The PDK used here is IHP SG13G2 with a modified .lib file: the timing, capacitance and power values were changed, while the .lef, .gds and wire RC files are unchanged. All results below are for the modified .lib, and differ from what the original PDK gives.

`src/rtl/fetch_predictor_pkg.sv`:
```
// Shared widths, counter encodings and BTB entry layout for the fetch predictor.
// Prediction is only built when the BTB_PREDICT_EN macro is defined.
package fetch_predictor_pkg;

   localparam int PC_W        = 8;
   localparam int BTB_IDX_W   = 3;
   localparam int BTB_ENTRIES = 1 << BTB_IDX_W;
   localparam int TAG_W       = PC_W - BTB_IDX_W - 2;

   typedef enum logic [1:0] {
      STRONG_NT = 2'b00,
      WEAK_NT   = 2'b01,
      WEAK_T    = 2'b10,
      STRONG_T  = 2'b11
   } ctr_e;

   typedef struct packed {
      logic             valid;
      logic [TAG_W-1:0] tag;
      logic [PC_W-1:0]  target;
      ctr_e             ctr;
   } btb_entry_t;

   // Saturating 2-bit direction counter step.
   function automatic ctr_e ctr_update(input ctr_e c, input logic taken);
      if (taken) return (c == STRONG_T)  ? STRONG_T  : ctr_e'(c + 2'd1);
      else       return (c == STRONG_NT) ? STRONG_NT : ctr_e'(c - 2'd1);
   endfunction

endpackage

```
`src/rtl/fetch_predictor_if.sv`:
```
// Fetch-stage bus: decode-stage control (master) into the fetch predictor (slave),
// fetch address and IF/ID pipeline register contents back out.
interface fetch_predictor_if #(
   parameter int PC_W = fetch_predictor_pkg::PC_W
);
   logic            stall;
   logic            redirect;
   logic            resolve_valid;
   logic            resolve_taken;
   logic [PC_W-1:0] resolve_pc;
   logic [PC_W-1:0] resolve_target;
   logic [PC_W-1:0] pc_out;
   logic [PC_W-1:0] if_id_pc;
   logic            if_id_pred_taken;
   logic            if_id_valid;

   modport master (
      output stall, redirect, resolve_valid, resolve_taken, resolve_pc, resolve_target,
      input  pc_out, if_id_pc, if_id_pred_taken, if_id_valid
   );

   modport slave (
      input  stall, redirect, resolve_valid, resolve_taken, resolve_pc, resolve_target,
      output pc_out, if_id_pc, if_id_pred_taken, if_id_valid
   );
endinterface

```
`src/rtl/fetch_predictor_btb_table.sv`:
```
// Direct-mapped branch target buffer with 2-bit counters: combinational lookup,
// synchronous update. Only compiled in when BTB_PREDICT_EN is defined.
`ifdef BTB_PREDICT_EN
module btb_table
   import fetch_predictor_pkg::*;
#(
   parameter int PC_W      = fetch_predictor_pkg::PC_W,
   parameter int BTB_IDX_W = fetch_predictor_pkg::BTB_IDX_W
) (
   input  logic            clk,
   input  logic            reset,
   input  logic [PC_W-1:0] lookup_pc,
   input  logic            upd_en,
   input  logic            upd_taken,
   input  logic [PC_W-1:0] upd_pc,
   input  logic [PC_W-1:0] upd_target,
   output logic            pred_taken,
   output logic [PC_W-1:0] pred_target
);

   btb_entry_t entry_q [BTB_ENTRIES];
   btb_entry_t entry_d [BTB_ENTRIES];

   logic [BTB_IDX_W-1:0] lk_idx, up_idx;
   logic [TAG_W-1:0]     lk_tag, up_tag;
   btb_entry_t           lk_entry;

   // Instructions are word aligned; the two low PC bits never select anything.
   logic unused_lsbs;
   assign unused_lsbs = ^{lookup_pc[1:0], upd_pc[1:0]};

   assign lk_idx = lookup_pc[BTB_IDX_W+1:2];
   assign lk_tag = lookup_pc[PC_W-1:BTB_IDX_W+2];
   assign up_idx = upd_pc[BTB_IDX_W+1:2];
   assign up_tag = upd_pc[PC_W-1:BTB_IDX_W+2];

   // Lookup reads entry_q, so a same-cycle update to the same index is not seen.
   always_comb begin
      lk_entry    = entry_q[lk_idx];
      pred_taken  = lk_entry.valid && (lk_entry.tag == lk_tag) && lk_entry.ctr[1];
      pred_target = lk_entry.target;
   end

   always_comb begin
      entry_d = entry_q;
      if (upd_en) begin
         if (entry_q[up_idx].valid && (entry_q[up_idx].tag == up_tag)) begin
            entry_d[up_idx].ctr = ctr_update(entry_q[up_idx].ctr, upd_taken);
            if (upd_taken) entry_d[up_idx].target = upd_target;
         end else if (upd_taken) begin
            entry_d[up_idx] = '{valid: 1'b1, tag: up_tag, target: upd_target, ctr: WEAK_T};
         end
      end
   end

   // NOTE: this storage is reset on purpose: every entry must come up invalid with
   // a weak-not-taken counter, so it is built from flops rather than a RAM macro.
   always_ff @(posedge clk) begin
      if (reset) begin
         for (int i = 0; i < BTB_ENTRIES; i++)
            entry_q[i] <= '{valid: 1'b0, tag: '0, target: '0, ctr: WEAK_NT};
      end else begin
         entry_q <= entry_d;
      end
   end

endmodule
`endif

```
`src/rtl/fetch_predictor.sv`:
```
// Fetch stage: PC register, next-PC select and IF/ID register. The BTB predictor is
// present only when BTB_PREDICT_EN is defined; otherwise fetch is always not-taken.
module fetch_predictor
   import fetch_predictor_pkg::*;
#(
   parameter int PC_W      = fetch_predictor_pkg::PC_W,
   parameter int BTB_IDX_W = fetch_predictor_pkg::BTB_IDX_W
) (
   input  logic               clk,
   input  logic               reset,
   fetch_predictor_if.slave   fp
);

   logic [PC_W-1:0] pc_q, pc_d;
   logic [PC_W-1:0] if_id_pc_q, if_id_pc_d;
   logic            if_id_pred_q, if_id_pred_d;
   logic            if_id_valid_q, if_id_valid_d;

   logic            pred_taken;
   logic [PC_W-1:0] pred_target;

`ifdef BTB_PREDICT_EN
   logic upd_en;
   assign upd_en = fp.resolve_valid & ~fp.stall;

   btb_table #(
      .PC_W      (PC_W),
      .BTB_IDX_W (BTB_IDX_W)
   ) u_btb (
      .clk         (clk),
      .reset       (reset),
      .lookup_pc   (pc_q),
      .upd_en      (upd_en),
      .upd_taken   (fp.resolve_taken),
      .upd_pc      (fp.resolve_pc),
      .upd_target  (fp.resolve_target),
      .pred_taken  (pred_taken),
      .pred_target (pred_target)
   );
`else
   assign pred_taken  = 1'b0;
   assign pred_target = '0;

   logic unused_resolve;
   assign unused_resolve = ^{fp.resolve_valid, fp.resolve_taken, fp.resolve_pc};
`endif

   // NOTE: every output of this block is given a default first so that no path
   // through the if/else chain can infer a latch.
   always_comb begin
      pc_d          = pc_q;
      if_id_pc_d    = if_id_pc_q;
      if_id_pred_d  = if_id_pred_q;
      if_id_valid_d = if_id_valid_q;
      if (!fp.stall) begin
         if (fp.redirect) begin
            pc_d          = fp.resolve_target;
            if_id_pc_d    = '0;
            if_id_pred_d  = 1'b0;
            if_id_valid_d = 1'b0;
         end else begin
            pc_d          = pred_taken ? pred_target : pc_q + PC_W'(4);
            if_id_pc_d    = pc_q;
            if_id_pred_d  = pred_taken;
            if_id_valid_d = 1'b1;
         end
      end
   end

   // NOTE: state is updated with non-blocking assignments only, so every flop
   // samples the values computed in the previous combinational phase.
   always_ff @(posedge clk) begin
      if (reset) begin
         pc_q          <= '0;
         if_id_pc_q    <= '0;
         if_id_pred_q  <= 1'b0;
         if_id_valid_q <= 1'b0;
      end else begin
         pc_q          <= pc_d;
         if_id_pc_q    <= if_id_pc_d;
         if_id_pred_q  <= if_id_pred_d;
         if_id_valid_q <= if_id_valid_d;
      end
   end

   assign fp.pc_out           = pc_q;
   assign fp.if_id_pc         = if_id_pc_q;
   assign fp.if_id_pred_taken = if_id_pred_q;
   assign fp.if_id_valid      = if_id_valid_q;

endmodule

```
`src/flat_wrapper.sv`:
```
// flat-port wrapper written by rule: the top's interface ports become plain ports
module fetch_predictor_flat import fetch_predictor_pkg::*;
#(
   parameter int PC_W      = fetch_predictor_pkg::PC_W,
   parameter int BTB_IDX_W = fetch_predictor_pkg::BTB_IDX_W
)
  (clk, reset, fp_stall, fp_redirect, fp_resolve_valid, fp_resolve_taken, fp_resolve_pc, fp_resolve_target, fp_pc_out, fp_if_id_pc, fp_if_id_pred_taken, fp_if_id_valid);
  fetch_predictor_if #(.PC_W(PC_W)) fp_i ();
  input  logic clk;
  input  logic reset;
  input wire logic [$bits(fp_i.stall)-1:0] fp_stall;
  input wire logic [$bits(fp_i.redirect)-1:0] fp_redirect;
  input wire logic [$bits(fp_i.resolve_valid)-1:0] fp_resolve_valid;
  input wire logic [$bits(fp_i.resolve_taken)-1:0] fp_resolve_taken;
  input wire logic [$bits(fp_i.resolve_pc)-1:0] fp_resolve_pc;
  input wire logic [$bits(fp_i.resolve_target)-1:0] fp_resolve_target;
  output wire logic [$bits(fp_i.pc_out)-1:0] fp_pc_out;
  output wire logic [$bits(fp_i.if_id_pc)-1:0] fp_if_id_pc;
  output wire logic [$bits(fp_i.if_id_pred_taken)-1:0] fp_if_id_pred_taken;
  output wire logic [$bits(fp_i.if_id_valid)-1:0] fp_if_id_valid;
  assign fp_i.stall = fp_stall;
  assign fp_i.redirect = fp_redirect;
  assign fp_i.resolve_valid = fp_resolve_valid;
  assign fp_i.resolve_taken = fp_resolve_taken;
  assign fp_i.resolve_pc = fp_resolve_pc;
  assign fp_i.resolve_target = fp_resolve_target;
  assign fp_pc_out = fp_i.pc_out;
  assign fp_if_id_pc = fp_i.if_id_pc;
  assign fp_if_id_pred_taken = fp_i.if_id_pred_taken;
  assign fp_if_id_valid = fp_i.if_id_valid;
  fetch_predictor #(.PC_W(PC_W), .BTB_IDX_W(BTB_IDX_W)) u_core (.clk(clk), .reset(reset), .fp(fp_i));
endmodule
```
`config.mk`:
```
export PLATFORM = ihp-sg13g2
export DESIGN_NAME = fetch_predictor_flat
export DESIGN_NICKNAME = d
export VERILOG_FILES = /design/src/rtl/fetch_predictor_pkg.sv /design/src/rtl/fetch_predictor_if.sv /design/src/rtl/fetch_predictor_btb_table.sv /design/src/rtl/fetch_predictor.sv /design/src/flat_wrapper.sv
export SDC_FILE = /design/constraint.sdc
export NUM_CORES = 1
export LEC_CHECK = 0
export BUFFER_PORTS_ARGS = -buffer_cell sg13g2_buf_2
export CAP_MARGIN = 10
export CORE_AREA = 22 22 85 88
export CTS_BUF_LIST = sg13g2_buf_4 sg13g2_buf_8 sg13g2_buf_16
export CTS_CLUSTER_SIZE = 4
export DETAILED_ROUTE_END_ITERATION = 16
export DIE_AREA = 0 0 107 110
export LIB_FILES = /design/modified/sg13g2_stdcell_typ_1p20V_25C.lib
export PLACE_DENSITY = 0.71
export SYNTH_ARGS = -nofsm -noshare
export SYNTH_HDL_FRONTEND = slang
export SYNTH_SLANG_ARGS = --single-unit
```
`constraint.sdc`:
```
create_clock -name clk -period 1.7 [get_ports clk]
set_input_delay 0.255 -clock clk [delete_from_list [all_inputs] [get_ports clk]]
set_output_delay 0.255 -clock clk [all_outputs]
set_load 0.01 [all_outputs]
```
`ihp-sg13g2_excerpts/config.mk`:
```
# Excerpt of ihp-sg13g2/config.mk
# A value set with ?= is a default, which the design's own settings replace.
export DONT_USE_CELLS += \
sg13g2_lgcp_1 \
sg13g2_sighold \
sg13g2_slgcp_1 \
sg13g2_dfrbp_2
export MIN_ROUTING_LAYER    ?= Metal2
export MAX_ROUTING_LAYER    ?= Metal5
```
`ihp-sg13g2_excerpts/tech.lef`:
```
# Excerpt of ihp-sg13g2/lef/sg13g2_tech.lef
LAYER Metal2
  TYPE ROUTING ;
  DIRECTION VERTICAL ;
  PITCH 0.48 ;
  WIDTH 0.20 ;
END Metal2
LAYER Metal3
  TYPE ROUTING ;
  DIRECTION HORIZONTAL ;
  PITCH 0.42 ;
  WIDTH 0.20 ;
END Metal3
LAYER Metal4
  TYPE ROUTING ;
  DIRECTION VERTICAL ;
  PITCH 0.48 ;
  WIDTH 0.20 ;
END Metal4
LAYER Metal5
  TYPE ROUTING ;
  DIRECTION HORIZONTAL ;
  PITCH 0.42 ;
  WIDTH 0.20 ;
END Metal5
# Excerpt of ihp-sg13g2/lef/sg13g2_stdcell.lef
SITE CoreSite
  CLASS CORE ;
  SIZE 0.48 BY 3.78 ;
END CoreSite
```
`ihp-sg13g2_excerpts/setRC.tcl`:
```
# Excerpt of ihp-sg13g2/setRC.tcl
# Resistance in kohm and capacitance in pF, per um of wire. Final timing uses extracted values instead.
set_layer_rc -layer Metal2 -resistance 2.53519E-03 -capacitance 1.69121E-04
set_layer_rc -layer Metal3 -resistance 1.54329E-03 -capacitance 1.82832E-04
set_layer_rc -layer Metal4 -resistance 6.31424E-04 -capacitance 1.66454E-04
set_layer_rc -layer Metal5 -resistance 6.84051E-04 -capacitance 8.57431E-05
set_wire_rc -signal -resistance 2.07259E-03 -capacitance 1.73072E-04
set_wire_rc -clock -resistance 2.48603E-03 -capacitance 1.44812E-04
```
`ihp-sg13g2_excerpts/modified/cells.lib`:
```
/* modified .lib (not the original values) */
/* Excerpt of the modified library that the flow read. It holds, for a selection of cell families,
   the type with the most instances after synthesis of the first run. Some cells of the worst setup
   path after layout of the first run are included. Some of that path's arcs have their delay table,
   with only the index points near the path's slews and loads. Of an arc's conditions, only those
   that set its delay on the path are kept. The other tables are samples, cut to their first index
   points. Everything else is left out. */
/* /design/modified/sg13g2_stdcell_typ_1p20V_25C.lib (modified) */
library (sg13g2_stdcell_typ_1p20V_25C) {
  delay_model : table_lookup;
  capacitive_load_unit (1,pf);
  leakage_power_unit : "1pW";
  time_unit : "1ns";
  voltage_unit : "1V";
  input_threshold_pct_fall : 50;
  input_threshold_pct_rise : 50;
  nom_voltage : 1.2;
  output_threshold_pct_fall : 50;
  output_threshold_pct_rise : 50;
  slew_lower_threshold_pct_fall : 20;
  slew_lower_threshold_pct_rise : 20;
  slew_upper_threshold_pct_fall : 80;
  slew_upper_threshold_pct_rise : 80;
  power_lut_template (POWER_7x7ds1) {
    variable_1 : input_transition_time;
    variable_2 : total_output_net_capacitance;
  }
  lu_table_template (TIMING_DELAY_7x7ds1) {
    variable_1 : input_net_transition;
    variable_2 : total_output_net_capacitance;
  }
  power_lut_template (passive_POWER_7x1ds1) {
    variable_1 : input_transition_time;
  }
  cell (sg13g2_a21oi_1) {
    area : 9.072;
    pin (Y) {
      direction : "output";
      function : "!((A1*A2)+B1)";
      max_capacitance : 0.3;
      timing () {
        related_pin : "A1";
        timing_sense : negative_unate;
        timing_type : combinational;
        cell_rise (TIMING_DELAY_7x7ds1) {
          index_1 ("0.0186, 0.0966");
          index_2 ("0.001, 0.0234");
          values ( \
            "0.0576995, 0.219805", \
            "0.0893568, 0.259729" \
          );
        }
      }
    }
    pin (A1) {
      direction : "input";
      capacitance : 0.00250155;
    }
    pin (A2) {
      direction : "input";
      capacitance : 0.00253108;
    }
    pin (B1) {
      direction : "input";
      capacitance : 0.00238898;
    }
  }
  cell (sg13g2_a22oi_1) {
    area : 10.8486;
    cell_leakage_power : 123.59;
    pin (Y) {
      direction : "output";
      function : "!((A1*A2)+(B1*B2))";
      max_capacitance : 0.3;
      internal_power () {
        related_pin : "B2";
        rise_power (POWER_7x7ds1) {
          index_1 ("0.0186, 0.0966");
          index_2 ("0.001, 0.0234");
          values ( \
            "0.0037184, 0.00406952", \
            "0.00333788, 0.0037446" \
          );
        }
      }
    }
    pin (A1) {
      direction : "input";
      capacitance : 0.002576;
    }
    pin (A2) {
      direction : "input";
      capacitance : 0.00256942;
    }
    pin (B1) {
      direction : "input";
      capacitance : 0.00252143;
    }
    pin (B2) {
      direction : "input";
      capacitance : 0.00250277;
    }
  }
  cell (sg13g2_and2_1) {
    area : 9.072;
    cell_leakage_power : 198.158;
    pin (X) {
      direction : "output";
      function : "(A*B)";
      max_capacitance : 0.3;
      timing () {
        related_pin : "A";
        timing_sense : positive_unate;
        timing_type : combinational;
        cell_rise (TIMING_DELAY_7x7ds1) {
          index_1 ("0.0186, 0.0966, 0.174");
          index_2 ("0.001, 0.0234");
          values ( \
            "0.08022, 0.163449", \
            "0.11917, 0.203576", \
            "0.144729, 0.230136" \
          );
        }
      }
    }
    pin (A) {
      direction : "input";
      capacitance : 0.00223745;
    }
    pin (B) {
      direction : "input";
      capacitance : 0.00223179;
    }
  }
  cell (sg13g2_buf_4) {
    area : 14.5152;
    cell_leakage_power : 566.755;
    pin (X) {
      direction : "output";
      function : "A";
      max_capacitance : 1.2;
      timing () {
        related_pin : "A";
        timing_sense : positive_unate;
        timing_type : combinational;
        cell_rise (TIMING_DELAY_7x7ds1) {
          index_1 ("0.0186, 0.0966");
          index_2 ("0.001, 0.0936, 0.156");
          values ( \
            "0.0729886, 0.150866, 0.196209", \
            "0.115939, 0.195035, 0.240141" \
          );
        }
      }
    }
    pin (A) {
      direction : "input";
      capacitance : 0.00266555;
    }
  }
  cell (sg13g2_dfrbpq_1) {
    area : 48.9888;
    cell_leakage_power : 546.252;
    pin (Q) {
      direction : "output";
      function : "IQ";
      max_capacitance : 0.3;
      timing () {
        related_pin : "CLK";
        timing_sense : non_unate;
        timing_type : rising_edge;
        cell_rise (TIMING_DELAY_7x7ds1) {
          index_1 ("0.0186, 0.0966");
          index_2 ("0.001, 0.0234, 0.039, 0.0648");
          values ( \
            "0.293867, 0.416525, 0.497959, 0.633075", \
            "0.3645, 0.48824, 0.569892, 0.704334" \
          );
        }
      }
    }
    pin (CLK) {
      direction : "input";
      capacitance : 0.00232653;
      internal_power () {
        rise_power (passive_POWER_7x1ds1) {
          index_1 ("0.0186, 0.0966");
          values ( \
            "0.0194424, 0.0187625" \
          );
        }
      }
    }
    pin (D) {
      direction : "input";
      capacitance : 0.00119248;
    }
    pin (RESET_B) {
      direction : "input";
      capacitance : 0.00427279;
    }
    ff (IQ,IQN) {
      clear : "RESET_B'";
      clocked_on : "CLK";
      next_state : "D";
    }
  }
  cell (sg13g2_inv_1) {
    area : 5.4432;
    cell_leakage_power : 50.4026;
    pin (Y) {
      direction : "output";
      function : "!(A)";
      max_capacitance : 0.3;
      timing () {
        related_pin : "A";
        timing_sense : negative_unate;
        timing_type : combinational;
        cell_rise (TIMING_DELAY_7x7ds1) {
          index_1 ("0.0186, 0.0966");
          index_2 ("0.001, 0.0234");
          values ( \
            "0.0203591, 0.0840479", \
            "0.0394351, 0.126105" \
          );
        }
      }
    }
    pin (A) {
      direction : "input";
      capacitance : 0.00235131;
    }
  }
  cell (sg13g2_mux2_1) {
    area : 18.144;
    cell_leakage_power : 315.314;
    pin (X) {
      direction : "output";
      function : "(!S*A0)+(S*A1)";
      max_capacitance : 0.3;
      timing () {
        related_pin : "S";
        timing_sense : positive_unate;
        timing_type : combinational;
        when : "(!A0 * A1)";
        cell_fall (TIMING_DELAY_7x7ds1) {
          index_1 ("0.174, 0.3294");
          index_2 ("0.001, 0.0234, 0.039");
          values ( \
            "0.176757, 0.250946, 0.291273", \
            "0.213863, 0.291772, 0.332331" \
          );
        }
      }
    }
    pin (A0) {
      direction : "input";
      capacitance : 0.00294738;
    }
    pin (A1) {
      direction : "input";
      capacitance : 0.00305769;
    }
    pin (S) {
      direction : "input";
      capacitance : 0.00535333;
    }
  }
  cell (sg13g2_nand2_1) {
    area : 7.2576;
    cell_leakage_power : 95.0574;
    pin (Y) {
      direction : "output";
      function : "!(A*B)";
      max_capacitance : 0.3;
    }
    pin (A) {
      direction : "input";
      capacitance : 0.00216445;
    }
    pin (B) {
      direction : "input";
      capacitance : 0.00223359;
    }
  }
  cell (sg13g2_nand4_1) {
    area : 10.8864;
    pin (Y) {
      direction : "output";
      function : "!(A*B*C*D)";
      max_capacitance : 0.3;
      timing () {
        related_pin : "B";
        timing_sense : negative_unate;
        timing_type : combinational;
        cell_fall (TIMING_DELAY_7x7ds1) {
          index_1 ("0.0966, 0.174, 0.3294");
          index_2 ("0.001, 0.0234, 0.039");
          values ( \
            "0.10196, 0.295286, 0.424367", \
            "0.121313, 0.327175, 0.457205", \
            "0.149276, 0.385169, 0.520627" \
          );
        }
      }
    }
    pin (A) {
      direction : "input";
      capacitance : 0.00215327;
    }
    pin (B) {
      direction : "input";
      capacitance : 0.00225775;
    }
    pin (C) {
      direction : "input";
      capacitance : 0.0022718;
    }
    pin (D) {
      direction : "input";
      capacitance : 0.00224951;
    }
  }
  cell (sg13g2_nor2b_1) {
    area : 9.072;
    cell_leakage_power : 109.417;
    pin (Y) {
      direction : "output";
      function : "!(A+!B_N)";
      max_capacitance : 0.3;
      timing () {
        related_pin : "A";
        timing_sense : negative_unate;
        timing_type : combinational;
        cell_rise (TIMING_DELAY_7x7ds1) {
          index_1 ("0.0186, 0.0966, 0.174");
          index_2 ("0.001, 0.0234, 0.039");
          values ( \
            "0.0494508, 0.235323, 0.361558", \
            "0.0815557, 0.284704, 0.4111", \
            "0.0988628, 0.331523, 0.459913" \
          );
        }
      }
      internal_power () {
        related_pin : "B_N";
        rise_power (POWER_7x7ds1) {
          index_1 ("0.0186, 0.0966");
          index_2 ("0.001, 0.0234, 0.039");
          values ( \
            "0.00733461, 0.00761578, 0.0075957", \
            "0.00716713, 0.00752702, 0.0076845" \
          );
        }
      }
    }
    pin (A) {
      direction : "input";
      capacitance : 0.00298195;
    }
    pin (B_N) {
      direction : "input";
      capacitance : 0.00231125;
    }
  }
  cell (sg13g2_o21ai_1) {
    area : 9.072;
    cell_leakage_power : 201.358;
    pin (Y) {
      direction : "output";
      function : "!((A1+A2)*B1)";
      max_capacitance : 0.3;
      timing () {
        related_pin : "A1";
        timing_sense : negative_unate;
        timing_type : combinational;
        cell_rise (TIMING_DELAY_7x7ds1) {
          index_1 ("0.0186, 0.0966, 0.174");
          index_2 ("0.001, 0.0234");
          values ( \
            "0.123657, 0.41371", \
            "0.176394, 0.473659", \
            "0.210685, 0.524965" \
          );
        }
      }
    }
    pin (A1) {
      direction : "input";
      capacitance : 0.00269724;
    }
    pin (A2) {
      direction : "input";
      capacitance : 0.00267248;
    }
    pin (B1) {
      direction : "input";
      capacitance : 0.0025677;
    }
  }
  cell (sg13g2_or3_1) {
    area : 12.7008;
    cell_leakage_power : 201.173;
    pin (X) {
      direction : "output";
      function : "(A+B+C)";
      max_capacitance : 0.3;
      timing () {
        related_pin : "A";
        timing_sense : positive_unate;
        timing_type : combinational;
        cell_rise (TIMING_DELAY_7x7ds1) {
          index_1 ("0.0186, 0.0966");
          index_2 ("0.001, 0.0234, 0.039");
          values ( \
            "0.105227, 0.215481, 0.286728", \
            "0.17187, 0.282768, 0.35395" \
          );
        }
      }
    }
    pin (A) {
      direction : "input";
      capacitance : 0.00262017;
    }
    pin (B) {
      direction : "input";
      capacitance : 0.00255291;
    }
    pin (C) {
      direction : "input";
      capacitance : 0.00242711;
    }
  }
  cell (sg13g2_tiehi) {
    area : 7.2576;
    cell_leakage_power : 73.1633;
    pin (L_HI) {
      direction : "output";
      function : "1";
    }
  }
}
```
Results with the modified .lib:
* Use of the excerpt's cells after synthesis of the first run
Instances and area:
- dfrbpq_1 | count 17, area of all instances 832.8 um^2
- nor2b_1 | count 11, area of all instances 99.8 um^2
- a22oi_1 | count 7, area of all instances 75.9 um^2
- a21oi_1 | count 7, area of all instances 63.5 um^2
- nand2_1 | count 7, area of all instances 50.8 um^2
- o21ai_1 | count 5, area of all instances 45.4 um^2
- and2_1 | count 4, area of all instances 36.3 um^2
- inv_1 | count 4, area of all instances 21.8 um^2
- mux2_1 | count 3, area of all instances 54.4 um^2
- buf_4 | count 2, area of all instances 29.0 um^2
- or3_1 | count 2, area of all instances 25.4 um^2
- nand4_1 | count 1, area of all instances 10.9 um^2
- tiehi | count 1, area of all instances 7.3 um^2
- types not in the excerpt (13) | count 32, area of all instances 304.8 um^2
- total | count 103, area of all instances 1658.1 um^2

* Worst setup path after layout of the first run, arc by arc
With extracted wires. A load is pins plus wire; the timer also models wire resistance, so a delay can differ from the table's value at that load.
Launch: path type register to register, launch clock arrival 0.1846 ns
Arcs:
- dfrbpq_1 | timing arc CLK to Q, transitions rise to rise, input wire delay 0.0000 ns, input slew 0.0413 ns, load capacitance 0.0328 pF, arc delay 0.4862 ns, output arrival 0.6708 ns
- nand4_1 | timing arc B to Y, transitions rise to fall, input wire delay 0.0002 ns, input slew 0.2601 ns, load capacitance 0.0122 pF, arc delay 0.2476 ns, output arrival 0.9186 ns
- mux2_1 | timing arc S to X, transitions fall to fall, input wire delay 0.0001 ns, input slew 0.2056 ns, load capacitance 0.0042 pF, arc delay 0.1949 ns, output arrival 1.1136 ns
- a21oi_1 | timing arc A1 to Y, transitions fall to rise, input wire delay 0.0000 ns, input slew 0.0428 ns, load capacitance 0.0041 pF, arc delay 0.0901 ns, output arrival 1.2037 ns
End of the path: data arrival time 1.2037 ns, required time 1.6332 ns, slack 0.4295 ns

Results with the modified .lib:
==> results, run 1 <==
- The number of placed instances, taps included is 147.
- Clock tree synthesis found a total of 17 sinks.
- The count of maximum capacitance violations is 0.
- The design received a total of 0 well taps at floorplan.
- The Metal4 layer wire length in the routed design is between 70 and 80 µm.
- For this run, the number of standard cells in the final layout without fillers is 155.
- The die covers 0.0118 mm².
- The fraction of the mapped netlist area in compound gates is 12.0%.
- The area overhead of the layout relative to synthesis is 25.7%.
- The die outline width is 107 µm.
- For this run, the total global-route usage over all layers was measured as between 4 and 5%.
- The post-cts hold buffer count is 0.
- The total number of vias is 837.
- The detailed router put a total of 1.92 mm of wire on Metal2.
- STA puts the critical path data arrival time at 1200 ps.
- The initial utilization of the core area, before any placement, comes to roughly 41%.
- The tightest min-delay check is of the primary input to flop type.
- The average wire per cell in the routed design is 21.4 µm.
- The top-area cell type share of the netlist area is 50.2%.
- The number of nets at the end of the flow is 176.
- The sequential-to-total area share from yosys stat is 50.2%.
- The fraction of the mapped netlist area in simple logic gates is 27.1%.
- The longest clock path from root to sink contains 2 buffers.
- The number of antenna diodes in the final layout is 0.
- The number of fill cells is 237.
- The critical path starts at u_core.fp.pc_out[3].
- The most common flop cell mapped by yosys is sg13g2_dfrbpq_1.
- After routing, the total negative slack on setup checks comes to 0 ps.
- The total wirelength of the detailed-routed design is 3.32 mm.
- The first-pass GRT wire length is 5.16 mm.
- Measured against its own limit, the worst slew margin works out to 89.6%.
- Dividing the synthesized area by the synthesized cell count gives 16.1 µm².
- The category of the worst setup path capture point is a flop.
- The maximum fanout along the worst path is 8.
- The via count of the first global-routing pass is around 800.
- Measured against the total synthesized area, the mux share comes to 3.28%.
- The count of port buffers added during placement is 28.
- The run finished with clean final reports.
- The count of final hold-check violations is 0.
- The standby leakage power is around 160 nW.
- Counting instances in the post-synthesis netlist gives the leading cell types as 17 x sg13g2_dfrbpq_1, 11 x sg13g2_nor2b_1, 9 x sg13g2_nor2_1.
- The number of buffers inserted to repair setup after CTS is 0.
- The detailed-route vias per instance is 5.40.
- The initial antenna violation count was 0.
- For the pin with the worst max-slew slack, the measured transition is ~260 ps.
- Routability-driven placement finished with a final weighted congestion of 0.476.
- In this run, the number of DRC markers left after iteration 0 of detailed routing was 54.
- After global routing the overflow that remains totals 0.
- For this run, the detailed router's first-pass iteration total came to 4.
- The multi-input combinational cell area is 704 µm².
- The remaining design rule violation count is 0.
- The number of max-fanout violations in the final report was 0.
- TritonCTS built the clock tree.
- The post-synthesis sequential element count is 17.
- The endpoint required time on the critical path is 1630 ps.
- The period utilization is 74.7%.
- The H-tree generated during clock tree synthesis spans 2 levels.
- The clock latency on the worst-skew pair is 180 ps.
- The share of layout cells above drive strength 1 is around 23%.
- The area inside the core boundary is 0.00404 mm².
- Setup violations remaining at the end of the flow were counted as 0.
- The power density over the cells is 676 mW/mm².
- Detailed placement finished with a half-perimeter wire length of 2.62 mm.
- Setup repair after global routing left no endpoint under its margin.
- The final worst clock skew is 4.98 ps.
- The worst flop-to-flop path startpoint is u_core.fp.pc_out[3].
- The total clock buffers created by CTS is 5.
- For this run, the number of Yosys warnings is 1.
- By area the synthesized netlist is led by sg13g2_dfrbpq_1 50%, sg13g2_nor2b_1 6.0%, sg13g2_a22oi_1 4.6%, sg13g2_nor2_1 3.9%, sg13g2_a21oi_1 3.8%.
- The I/O pin count is 40.
- The number of antenna-violating nets in the routed design is 0.
- The source of the worst hold timing path is reset.
- The critical path is of the flop to flop type.
- The y dimension of the die is 110 µm.
- The launching element type of the critical path is a flop.
- The unique cell type count in the Yosys netlist is 26.
- Derived from the worst setup path, the maximum achievable clock frequency is approximately 790 MHz.
- The post-route minimum period is 1270 ps.
- The library cell used as clock root buffer is sg13g2_buf_4.
- The number of cell rows is 17.
- After clock tree synthesis, the clock-pin slew on the worst setup and hold paths is 40 ps.
- The total count of max-transition violations in the final report is 0.
- The leading area contributor after synthesis is sg13g2_dfrbpq_1.
- The cell count after synthesis came out at 103.
- Summed over all nets, wire length on Metal3 after detailed routing comes to 1.32 mm.
- Entering global routing, the biggest net connects 9 pins.
- Of the total synthesized cell area, the portion taken by XOR and XNOR cells is 0%.
- IR analysis of the VDD net gives a maximum drop of 4.18 mV.
- The post-cts gate resize count is 0.
- By area, the combinational part of the netlist is dominated by simple AND/OR/NAND/NOR gates.
- The synthesized netlist occupies a cell area of between 0.0015 and 0.002 mm².
- Registers take 833 µm².
- sg13g2_dfrbpq_1 is the most common cell in the netlist.
power by group:
part           switching [mW]  internal, mW
Sequential            0.00953         0.985
Clock                  0.0911         0.220
Combinational          0.0382        0.0661
per-stage QoR:
stage | cell area, µm² | utilization, % | setup slack (ps) | power, mW | hold WS [ps]
final | 2080 | 51.6 | 429 | 1.41 | 267
after global routing | 2080 | 51.6 | 319 | 1.44 | 264
after CTS | 2080 | 51.6 | 434 | 1.41 | 266
after detailed placement | 2000 | 49.4 | 462 | 1.11 | 472
after global placement | 2000 | 49.4 | 484 | 1.11 | 469
after floorplan | 1770 | - | 579 | 1.07 | 408
critical path, stage by stage, from the launching register on:
cell and delay [ps]:
sg13g2_dfrbpq_1 490, sg13g2_nand4_1 250, sg13g2_mux2_1 190, sg13g2_a21oi_1 90
worst paths after layout:
kind	endpoint	slack (ps)	depth (start not counted)
setup / recovery	u_core.fp.pc_out[6]	430	3
hold / removal	u_core.fp.if_id_pc[7]	270	2
setup reg to reg	u_core.fp.pc_out[6]	430	3
hold reg to reg	u_core.fp.if_id_pc[2]	520	2
cells by family after synthesis:
| group | count (synthesis) |
|---|---|
| multiplexers | 3 |
| AND/OR/NAND/NOR | 50 |
| AO/OA/AOI/OAI | 20 |
| flip-flops | 17 |
| other | 2 |
| buffers and inverters | 11 |
layout make-up:
| class | instances | share of cell area [%] |
|---|---|---|
| flip-flops and latches | 17 | 39.9 |
| multi-input cells | 73 | 33.8 |
| tie cells | 18 | 6.27 |
| clock inverters | 3 | 0.783 |
| repair buffers | 35 | 14.7 |
| clock buffers | 5 | 3.48 |
| inverters | 4 | 1.04 |
metal layers:
layer   GRT usage (%)  part of all wire, %  up-vias
Metal5              0                    0        -
Metal4              0                  2.4        0
Metal3           5.89                   40       23
Metal2           11.4                   58      367
Metal1              -                    -      447
state kept, by name, summed over array words and instances (netlist names):
| register | cells |
|---|---|
| u_core.fp.pc_out | 8 |
| u_core.fp.if_id_valid | 1 |
| u_core.fp.if_id_pc | 8 |
cell usage in the layout (no fill, tap or decap), drive strengths merged:
master and count:
a21oi 7, a221oi 1, a22oi 7, and2 4, and4 1, buf 40
dfrbpq 17, inv 7, mux2 3, nand2 7, nand2b 5, nand3 3
nand3b 2, nand4 1, nor2 9, nor2b 12, nor3 3, o21ai 5
or2 1, or3 2, tiehi 17, tielo 1
Note: power is estimated with default switching activity, not from simulation.
==> inputs of run 2 (changes only) <==
Clock period 1.7 ns to 1.2 ns, I/O delays scaled along.
Results with the modified .lib:
==> results, run 2 (synthesized netlist as in run 1, its figures left out) <==
- The maximum resistive drop on vdd is 6.28 mV (+50%).
- The area of all placed cells without fillers is 0.00215 mm² (+3.0%).
- The worst-margin pin slew was 156 ps (-105 ps).
- The data arrival time of the critical path is 1060 ps (-140 ps).
- The number of antenna-violating nets in the routed design is 0 (unchanged).
- The setup violation total in the final timing report is 0 (unchanged).
- The endpoint required time on the critical path is 1140 ps (-490 ps).
- The clock latency on the worst-skew pair came to 190 ps (about the same).
- The setup slack of the worst register-to-register path was 80 ps (-350 ps).
- The post-route minimum period is 1120 ps (-147 ps).
- The end of the worst register-to-register path is u_core.fp.pc_out[5].
- The final worst clock skew is 4.68 ps (-0.298 ps).
- The worst relative slew slack is 93.8% (+4.2 points).
- The total clock buffers created by CTS is 5 (unchanged).
- The number of cell rows is 17 (unchanged).
- The first-pass GRT wire length was 5.44 mm (+5.6%).
- The startpoint identified for the worst register-to-register timing path is u_core.fp.pc_out[5].
- The count of port buffers added during placement was 28 (unchanged).
- The most common library cell in the layout ignoring fill and taps is sg13g2_buf_2.
- The placement-stage cell area is 0.00204 mm² (+2.3%).
- The standby leakage power is 157 nW (-4.2%).
- The placer's final routability congestion estimate came to 0.478 (+0.32%).
- The area of the die came to 0.0118 mm² (unchanged).
- The category of the worst setup path capture point is a flop.
- The final global-route overflow total is 0 (unchanged).
- The half-perimeter wire length of the detailed placement result is 2.68 mm (+2.4%).
- The number of fill cells is 252 (+6.3%).
- The number of nets at the end of the flow was 183 (+4.0%).
- The period utilization is 93.6% (+19 points).
- The detailed-route vias per instance is 5.07 (-6.0%).
- The power density over the cells is 936 mW/mm² (+39%).
- The count of inserted tapcells is 0 (unchanged).
- The total count of max-transition violations in the final report is 0 (unchanged).
- The number of placed instances, taps included is 153 (+4.1%).
- The maximum fanout along the worst path is 5 (-3).
- The via count of the first global-routing pass is 860 (+7.9%).
- The number of clock sinks came to 17 (unchanged).
- The number of standard cells in the final layout excluding fillers came to 162 (+4.5%).
- The post-cts hold buffer count came to 0 (unchanged).
- The maximum clock insertion buffer count is 2 (unchanged).
- The antenna diode count is 0 (unchanged).
- The power consumption came to 2.01 mW (+43%).
- The maximum level of the CTS H-tree is 2 (unchanged).
- TritonCTS built the clock tree.
- The y dimension of the die is 110 µm (unchanged).
- The run finished with clean final reports.
- The die outline width was 107 µm (unchanged).
- The share of layout cells above drive strength 1 came to 25.9% (+3.3 points).
- The worst setup path is of the flop to flop kind.
- In the layout the commonest cells are 33 x sg13g2_buf_2, 17 x sg13g2_tiehi, 14 x sg13g2_dfrbpq_1.
- The worst setup path is launched from a flop.
- The initial antenna violation count is 0 (unchanged).
- The area inside the core boundary was 0.00404 mm² (unchanged).
- The clock slew seen by the registers of the worst setup and hold paths is 40 ps (about the same).
- The endpoint of the most critical setup path is u_core.fp.pc_out[5].
- The total number of vias is 822 (-1.8%).
- The I/O pin count is 40 (unchanged).
- The starting density of the core is 41.0% (unchanged).
- The tree is rooted in a sg13g2_buf_4.
- The tightest min-delay check is of the primary input to flop type.
- Tracing the worst setup path back leads to its startpoint at u_core.fp.pc_out[5].
- The path depth of the worst reg2reg path is 3 (unchanged).
- The number of design-rule violations left by the first detailed-router iteration is 60 (+11%).
- The aggregate negative setup slack came to 0 ps (unchanged).
- The number of max-fanout violations in the final report is 0 (unchanged).
- The count of final hold-check violations was 0 (unchanged).
- The remaining design rule violation count is 0 (unchanged).
- The maximum clock rate is 890 MHz (+13%).
- The average wire per cell in the routed design is 21.4 µm (about the same).
- The utilization after layout came to 53.2% (+1.6 points).
- The pin count of the biggest net entering global routing was 9 (unchanged).
- The total wirelength of the detailed-routed design is 3.47 mm (+4.5%).
- Relative to the synthesized area, the layout overhead comes to 29.5%.
- The count of maximum capacitance violations is 0 (unchanged).
- The overall fraction of global-route tracks in use came to 4.50% (+0.33 points).
- The number of iterations in the first detailed-routing pass is 4 (unchanged).
==> run 2: cell count changes in the layout (fill, tap and decap cells not counted), sizes merged <==
cell  before  now
buf       40   47
==> run 2: critical path, stage by stage (launching register included) <==
cell             delay [ps]
sg13g2_dfrbpq_2         380
sg13g2_or3_1            260
sg13g2_mux2_1           140
sg13g2_a21oi_1           90
==> run 2: final cells by class <==
cell class | instances | area [µm²] | share of cell area, %
Inverter | 4 | 21.8 | 1.01
Clock buffer | 5 | 72.6 | 3.38
Clock inverter | 3 | 16.3 | 0.760
Tie cell | 18 | 131 | 6.08
Sequential cell | 17 | 838 | 39.0
Multi-Input combinational cell | 73 | 704 | 32.8
Timing Repair Buffer | 42 | 365 | 17.0
==> run 2: power by group <==
part,internal (mW),switching (mW)
Combinational,0.103,0.0586
Sequential,1.40,0.00998
Clock,0.311,0.130
==> run 2: how the worst min path moves through the flow <==
stage	slack [ps]	from	depth (start not counted)	endpoint
2_1_floorplan	330	fp_resolve_target[0]	2	u_core.fp.pc_out[0]
3_3_place_gp	400	fp_resolve_target[0]	3	u_core.fp.pc_out[0]
3_5_place_dp	410	fp_resolve_target[1]	3	u_core.fp.pc_out[1]
4_1_cts	200	fp_resolve_target[1]	3	u_core.fp.pc_out[1]
5_1_grt	200	fp_resolve_target[1]	3	u_core.fp.pc_out[1]
6_report	210	fp_resolve_target[1]	3	u_core.fp.pc_out[1]
==> run 2: layer usage <==
layer   up-vias  wire [µm]  share of wire, %  global-route usage (%)
Metal5        -          0                 0                       0
Metal4        0         74               2.1                       0
Metal3       16       1380                40                    6.53
Metal2      348       2020                58                    12.1
Metal1      458          -                 -                       -
==> run 2: per-stage QoR <==
| step | setup slack (ps) | hold WS, ps |
|---|---|---|
| floorplan | 79.3 | 333 |
| global placement | 99.0 | 399 |
| detailed placement | 53.4 | 407 |
| CTS | 14.7 | 202 |
| global route | -8.56 | 201 |
| finish | 76.9 | 206 |
==> run 2: timing repair <==
item | CTS | global route
setup buffers | 0 | 1
endpoints found under the setup margin | 0 | 9
resized for setup | 0 | 5
==> inputs of run 3 (changes only) <==
--- a/config.mk
+++ b/config.mk
@@ -15,3 +15,3 @@
 export LIB_FILES = /design/modified/sg13g2_stdcell_typ_1p20V_25C.lib
-export PLACE_DENSITY = 0.71
+export PLACE_DENSITY = 0.74
 export SYNTH_ARGS = -nofsm -noshare
==> constraint.sdc (replaced) <==
create_clock -name clk -period 0.9 [get_ports clk]
set_input_delay 0.09 -clock clk [delete_from_list [all_inputs] [get_ports clk]]
set_output_delay 0.09 -clock clk [all_outputs]
set_load 0.01 [all_outputs]
Results with the modified .lib:
==> results, run 3 (synthesized netlist as in run 1, its figures left out) <==
- The I/O pin count came to 40 (unchanged).
- The final global-route overflow total is 0 (unchanged).
- The net switching power of the design is 0.261 mW (+31%).
- The data arrival time of the critical path is 1030 ps (-30 ps).
- The overall fraction of global-route tracks in use is 4.51% (+0.0090 points).
- The Metal3 routed wirelength is 1.47 mm (+7.0%).
- The clock latency on the worst-skew pair was 180 ps (about the same).
- The y dimension of the die is 110 µm (unchanged).
- The routed length on Metal2 came to 2.11 mm (+4.7%).
- The final reports fail on setup timing.
- The area of the die was 0.0118 mm² (unchanged).
- The library cells used most frequently in the layout, excluding fill and tap cells, are 37 x sg13g2_buf_2, 19 x sg13g2_buf_1, 17 x sg13g2_tiehi.
- The period utilization was 125% (+31 points).
- The total wirelength of the detailed-routed design is 3.66 mm (+5.6%).
- The TritonCTS clock tree is done.
- The number of antenna-violating nets in the routed design came to 0 (unchanged).
- The antenna diode count is 0 (unchanged).
- The standby leakage power is 150 nW (-4.9%).
- The count of port buffers added during placement is 28 (unchanged).
- The area inside the core boundary came to 0.00404 mm² (unchanged).
- The count of inserted tapcells is 0 (unchanged).
- The total count of max-transition violations in the final report is 0 (unchanged).
- The power share of the sequential group is 68.6% (-1.4 points).
- The area overhead of the layout relative to synthesis is 44.2%.
- The worst relative slew slack is 92.4% (-1.4 points).
- The power density over the cells is 1150 mW/mm² (+23%).
- The post-route minimum period came to 1120 ps (-0.552 ps).
- The number of standard cells in the final layout excluding fillers was 179 (+10%).
- The setup violation total in the final timing report is 16 (+16).
- The library cell used most frequently in the layout, excluding fill and tap cells, is sg13g2_buf_2.
- The flow ran to the end, but the final reports show violations.
- The pin count of the biggest net entering global routing is 9 (unchanged).
- The maximum level of the CTS H-tree is 2 (unchanged).
- The worst hold path belongs to the class primary input to flop.
- The library cell used as clock root buffer is sg13g2_buf_4.
- The clock slew seen by the registers of the worst setup and hold paths was 40 ps (about the same).
- The final worst clock skew is 1.70 ps (-2.98 ps).
- By startpoint and endpoint, the worst setup path is classified as flop to flop.
- The detailed-route vias per instance is 4.97 (-2.0%).
- The endpoint of the most critical setup path is u_core.fp.pc_out[4].
- The count of maximum capacitance violations is 0 (unchanged).
- The starting density of the core is 41.0% (unchanged).
- The Metal4 layer wire length in the routed design is 78 µm (+5.4%).
- The startpoint of the worst setup timing path is u_core.fp.pc_out[3].
- Setup repair after global routing could not meet its margin everywhere.
- The half-perimeter wire length of the detailed placement result is 2.79 mm (+4.1%).
- The number of design-rule violations left by the first detailed-router iteration is 64 (+6.7%).
- The launching element type of the critical path is a flop.
- The via count of the first global-routing pass is 939 (+9.2%).
- The share of layout cells above drive strength 1 came to 36.3% (+10 points).
- The power share of the combinational group is 10.7% (+2.7 points).
- The internal power consumption is 2.49 mW (+37%).
- The maximum fanout along the worst path is 5 (unchanged).
- The utilization after layout is 59.2% (+6.0 points).
- The average wire per cell in the routed design is 20.5 µm (-4.4%).
- The remaining design rule violation count is 0 (unchanged).
- The path depth of the worst reg2reg path came to 3 (unchanged).
- The setup slack of the worst register-to-register path is -220 ps (-300 ps).
- The total number of vias is 890 (+8.3%).
- The post-cts hold buffer count came to 0 (unchanged).
- The number of clock sinks is 17 (unchanged).
- The category of the worst setup path capture point is a flop.
- The number of nets at the end of the flow is 200 (+9.3%).
- The count of final hold-check violations is 0 (unchanged).
- The maximum clock insertion buffer count was 2 (unchanged).
- The number of placed instances, taps included is 163 (+6.5%).
- The initial antenna violation count was 0 (unchanged).
- The worst-margin pin slew is 190 ps (+34.1 ps).
- The number of cell rows is 17 (unchanged).
- The topmost layer with routed signal wires is Metal4.
- The maximum clock rate is 891 MHz (about the same).
- The endpoint required time on the critical path is 810 ps (-330 ps).
- The worst flop-to-flop path startpoint is u_core.fp.pc_out[3].
- The clock network fraction of total power came to 20.7% (-1.3 points).
- The die outline width came to 107 µm (unchanged).
- The share of total power consumed by net switching is 9.49% (-0.41 points).
- The end of the worst register-to-register path is u_core.fp.pc_out[4].
- The worst setup slack after layout came to -223 ps (-299 ps).
- The maximum resistive drop on vdd was 12.8 mV (+100%).
- The total clock buffers created by CTS is 5 (unchanged).
- The number of max-fanout violations in the final report was 0 (unchanged).
- The placer's final routability congestion estimate is 0.477 (-0.19%).
- The first-pass GRT wire length is 5.64 mm (+3.6%).
- The number of iterations in the first detailed-routing pass is 4 (unchanged).
run 3: routing by layer:
metal	track usage (%)	vias to the layer above
Metal2	12.3	390
Metal3	6.43	8
Metal1	-	492
Metal4	0	0
Metal5	0	-
run 3: timing repair:
action / 4_1_cts / 5_1_grt
setup endpoints to repair: 13 / 17
setup buffers: 6 / 2
pin swaps: 9 / 10
gates resized for setup: 7 / 13
run 3: cell type report:
class                           instances  area (µm²)
Timing Repair Buffer                   59         544
Clock buffer                            5        72.6
Tie cell                               18         131
Fill cell                             224        1650
Inverter                                4        21.8
Multi-Input combinational cell         73         758
Clock inverter                          3        16.3
Sequential cell                        17         847
run 3: how the worst min path moves through the flow:
stage	endpoint	startpoint	depth (start not counted)
floorplan	u_core.fp.pc_out[0]	fp_resolve_target[0]	2
global placement	u_core.fp.pc_out[1]	fp_resolve_target[1]	3
detailed placement	u_core.fp.pc_out[1]	fp_resolve_target[1]	3
CTS	u_core.fp.pc_out[1]	fp_resolve_target[1]	3
global route	u_core.fp.pc_out[0]	fp_resolve_target[0]	3
finish	u_core.fp.pc_out[1]	fp_resolve_target[1]	3
run 3: power groups by stage:
stage / Sequential [mW] / Combinational (mW) / Clock [mW]
4_1_cts: 1.88 / 0.253 / 0.586
3_3_place_gp: 1.90 / 0.228 / 0
2_1_floorplan: 1.91 / 0.123 / 0
6_report: 1.89 / 0.295 / 0.570
5_1_grt: 1.89 / 0.316 / 0.616
3_5_place_dp: 1.91 / 0.231 / 0
run 3: critical path: stages, from the launching register on:
cell and delay [ps]:
sg13g2_dfrbpq_2 390, sg13g2_a21oi_2 100, sg13g2_o21ai_1 200, sg13g2_o21ai_1 160
run 3: stage by stage:
step	hold WS, ps	TNS (ps)	power (mW)	worst slack, ps	cell area (µm²)
final	121	-1970	2.75	-223	2390
after floorplan	243	-965	2.03	-144	1790
after detailed placement	317	-1480	2.14	-221	2140
after global placement	309	-1150	2.13	-149	2140
after CTS	115	-1880	2.72	-209	2300
after global routing	132	-2960	2.82	-268	2390
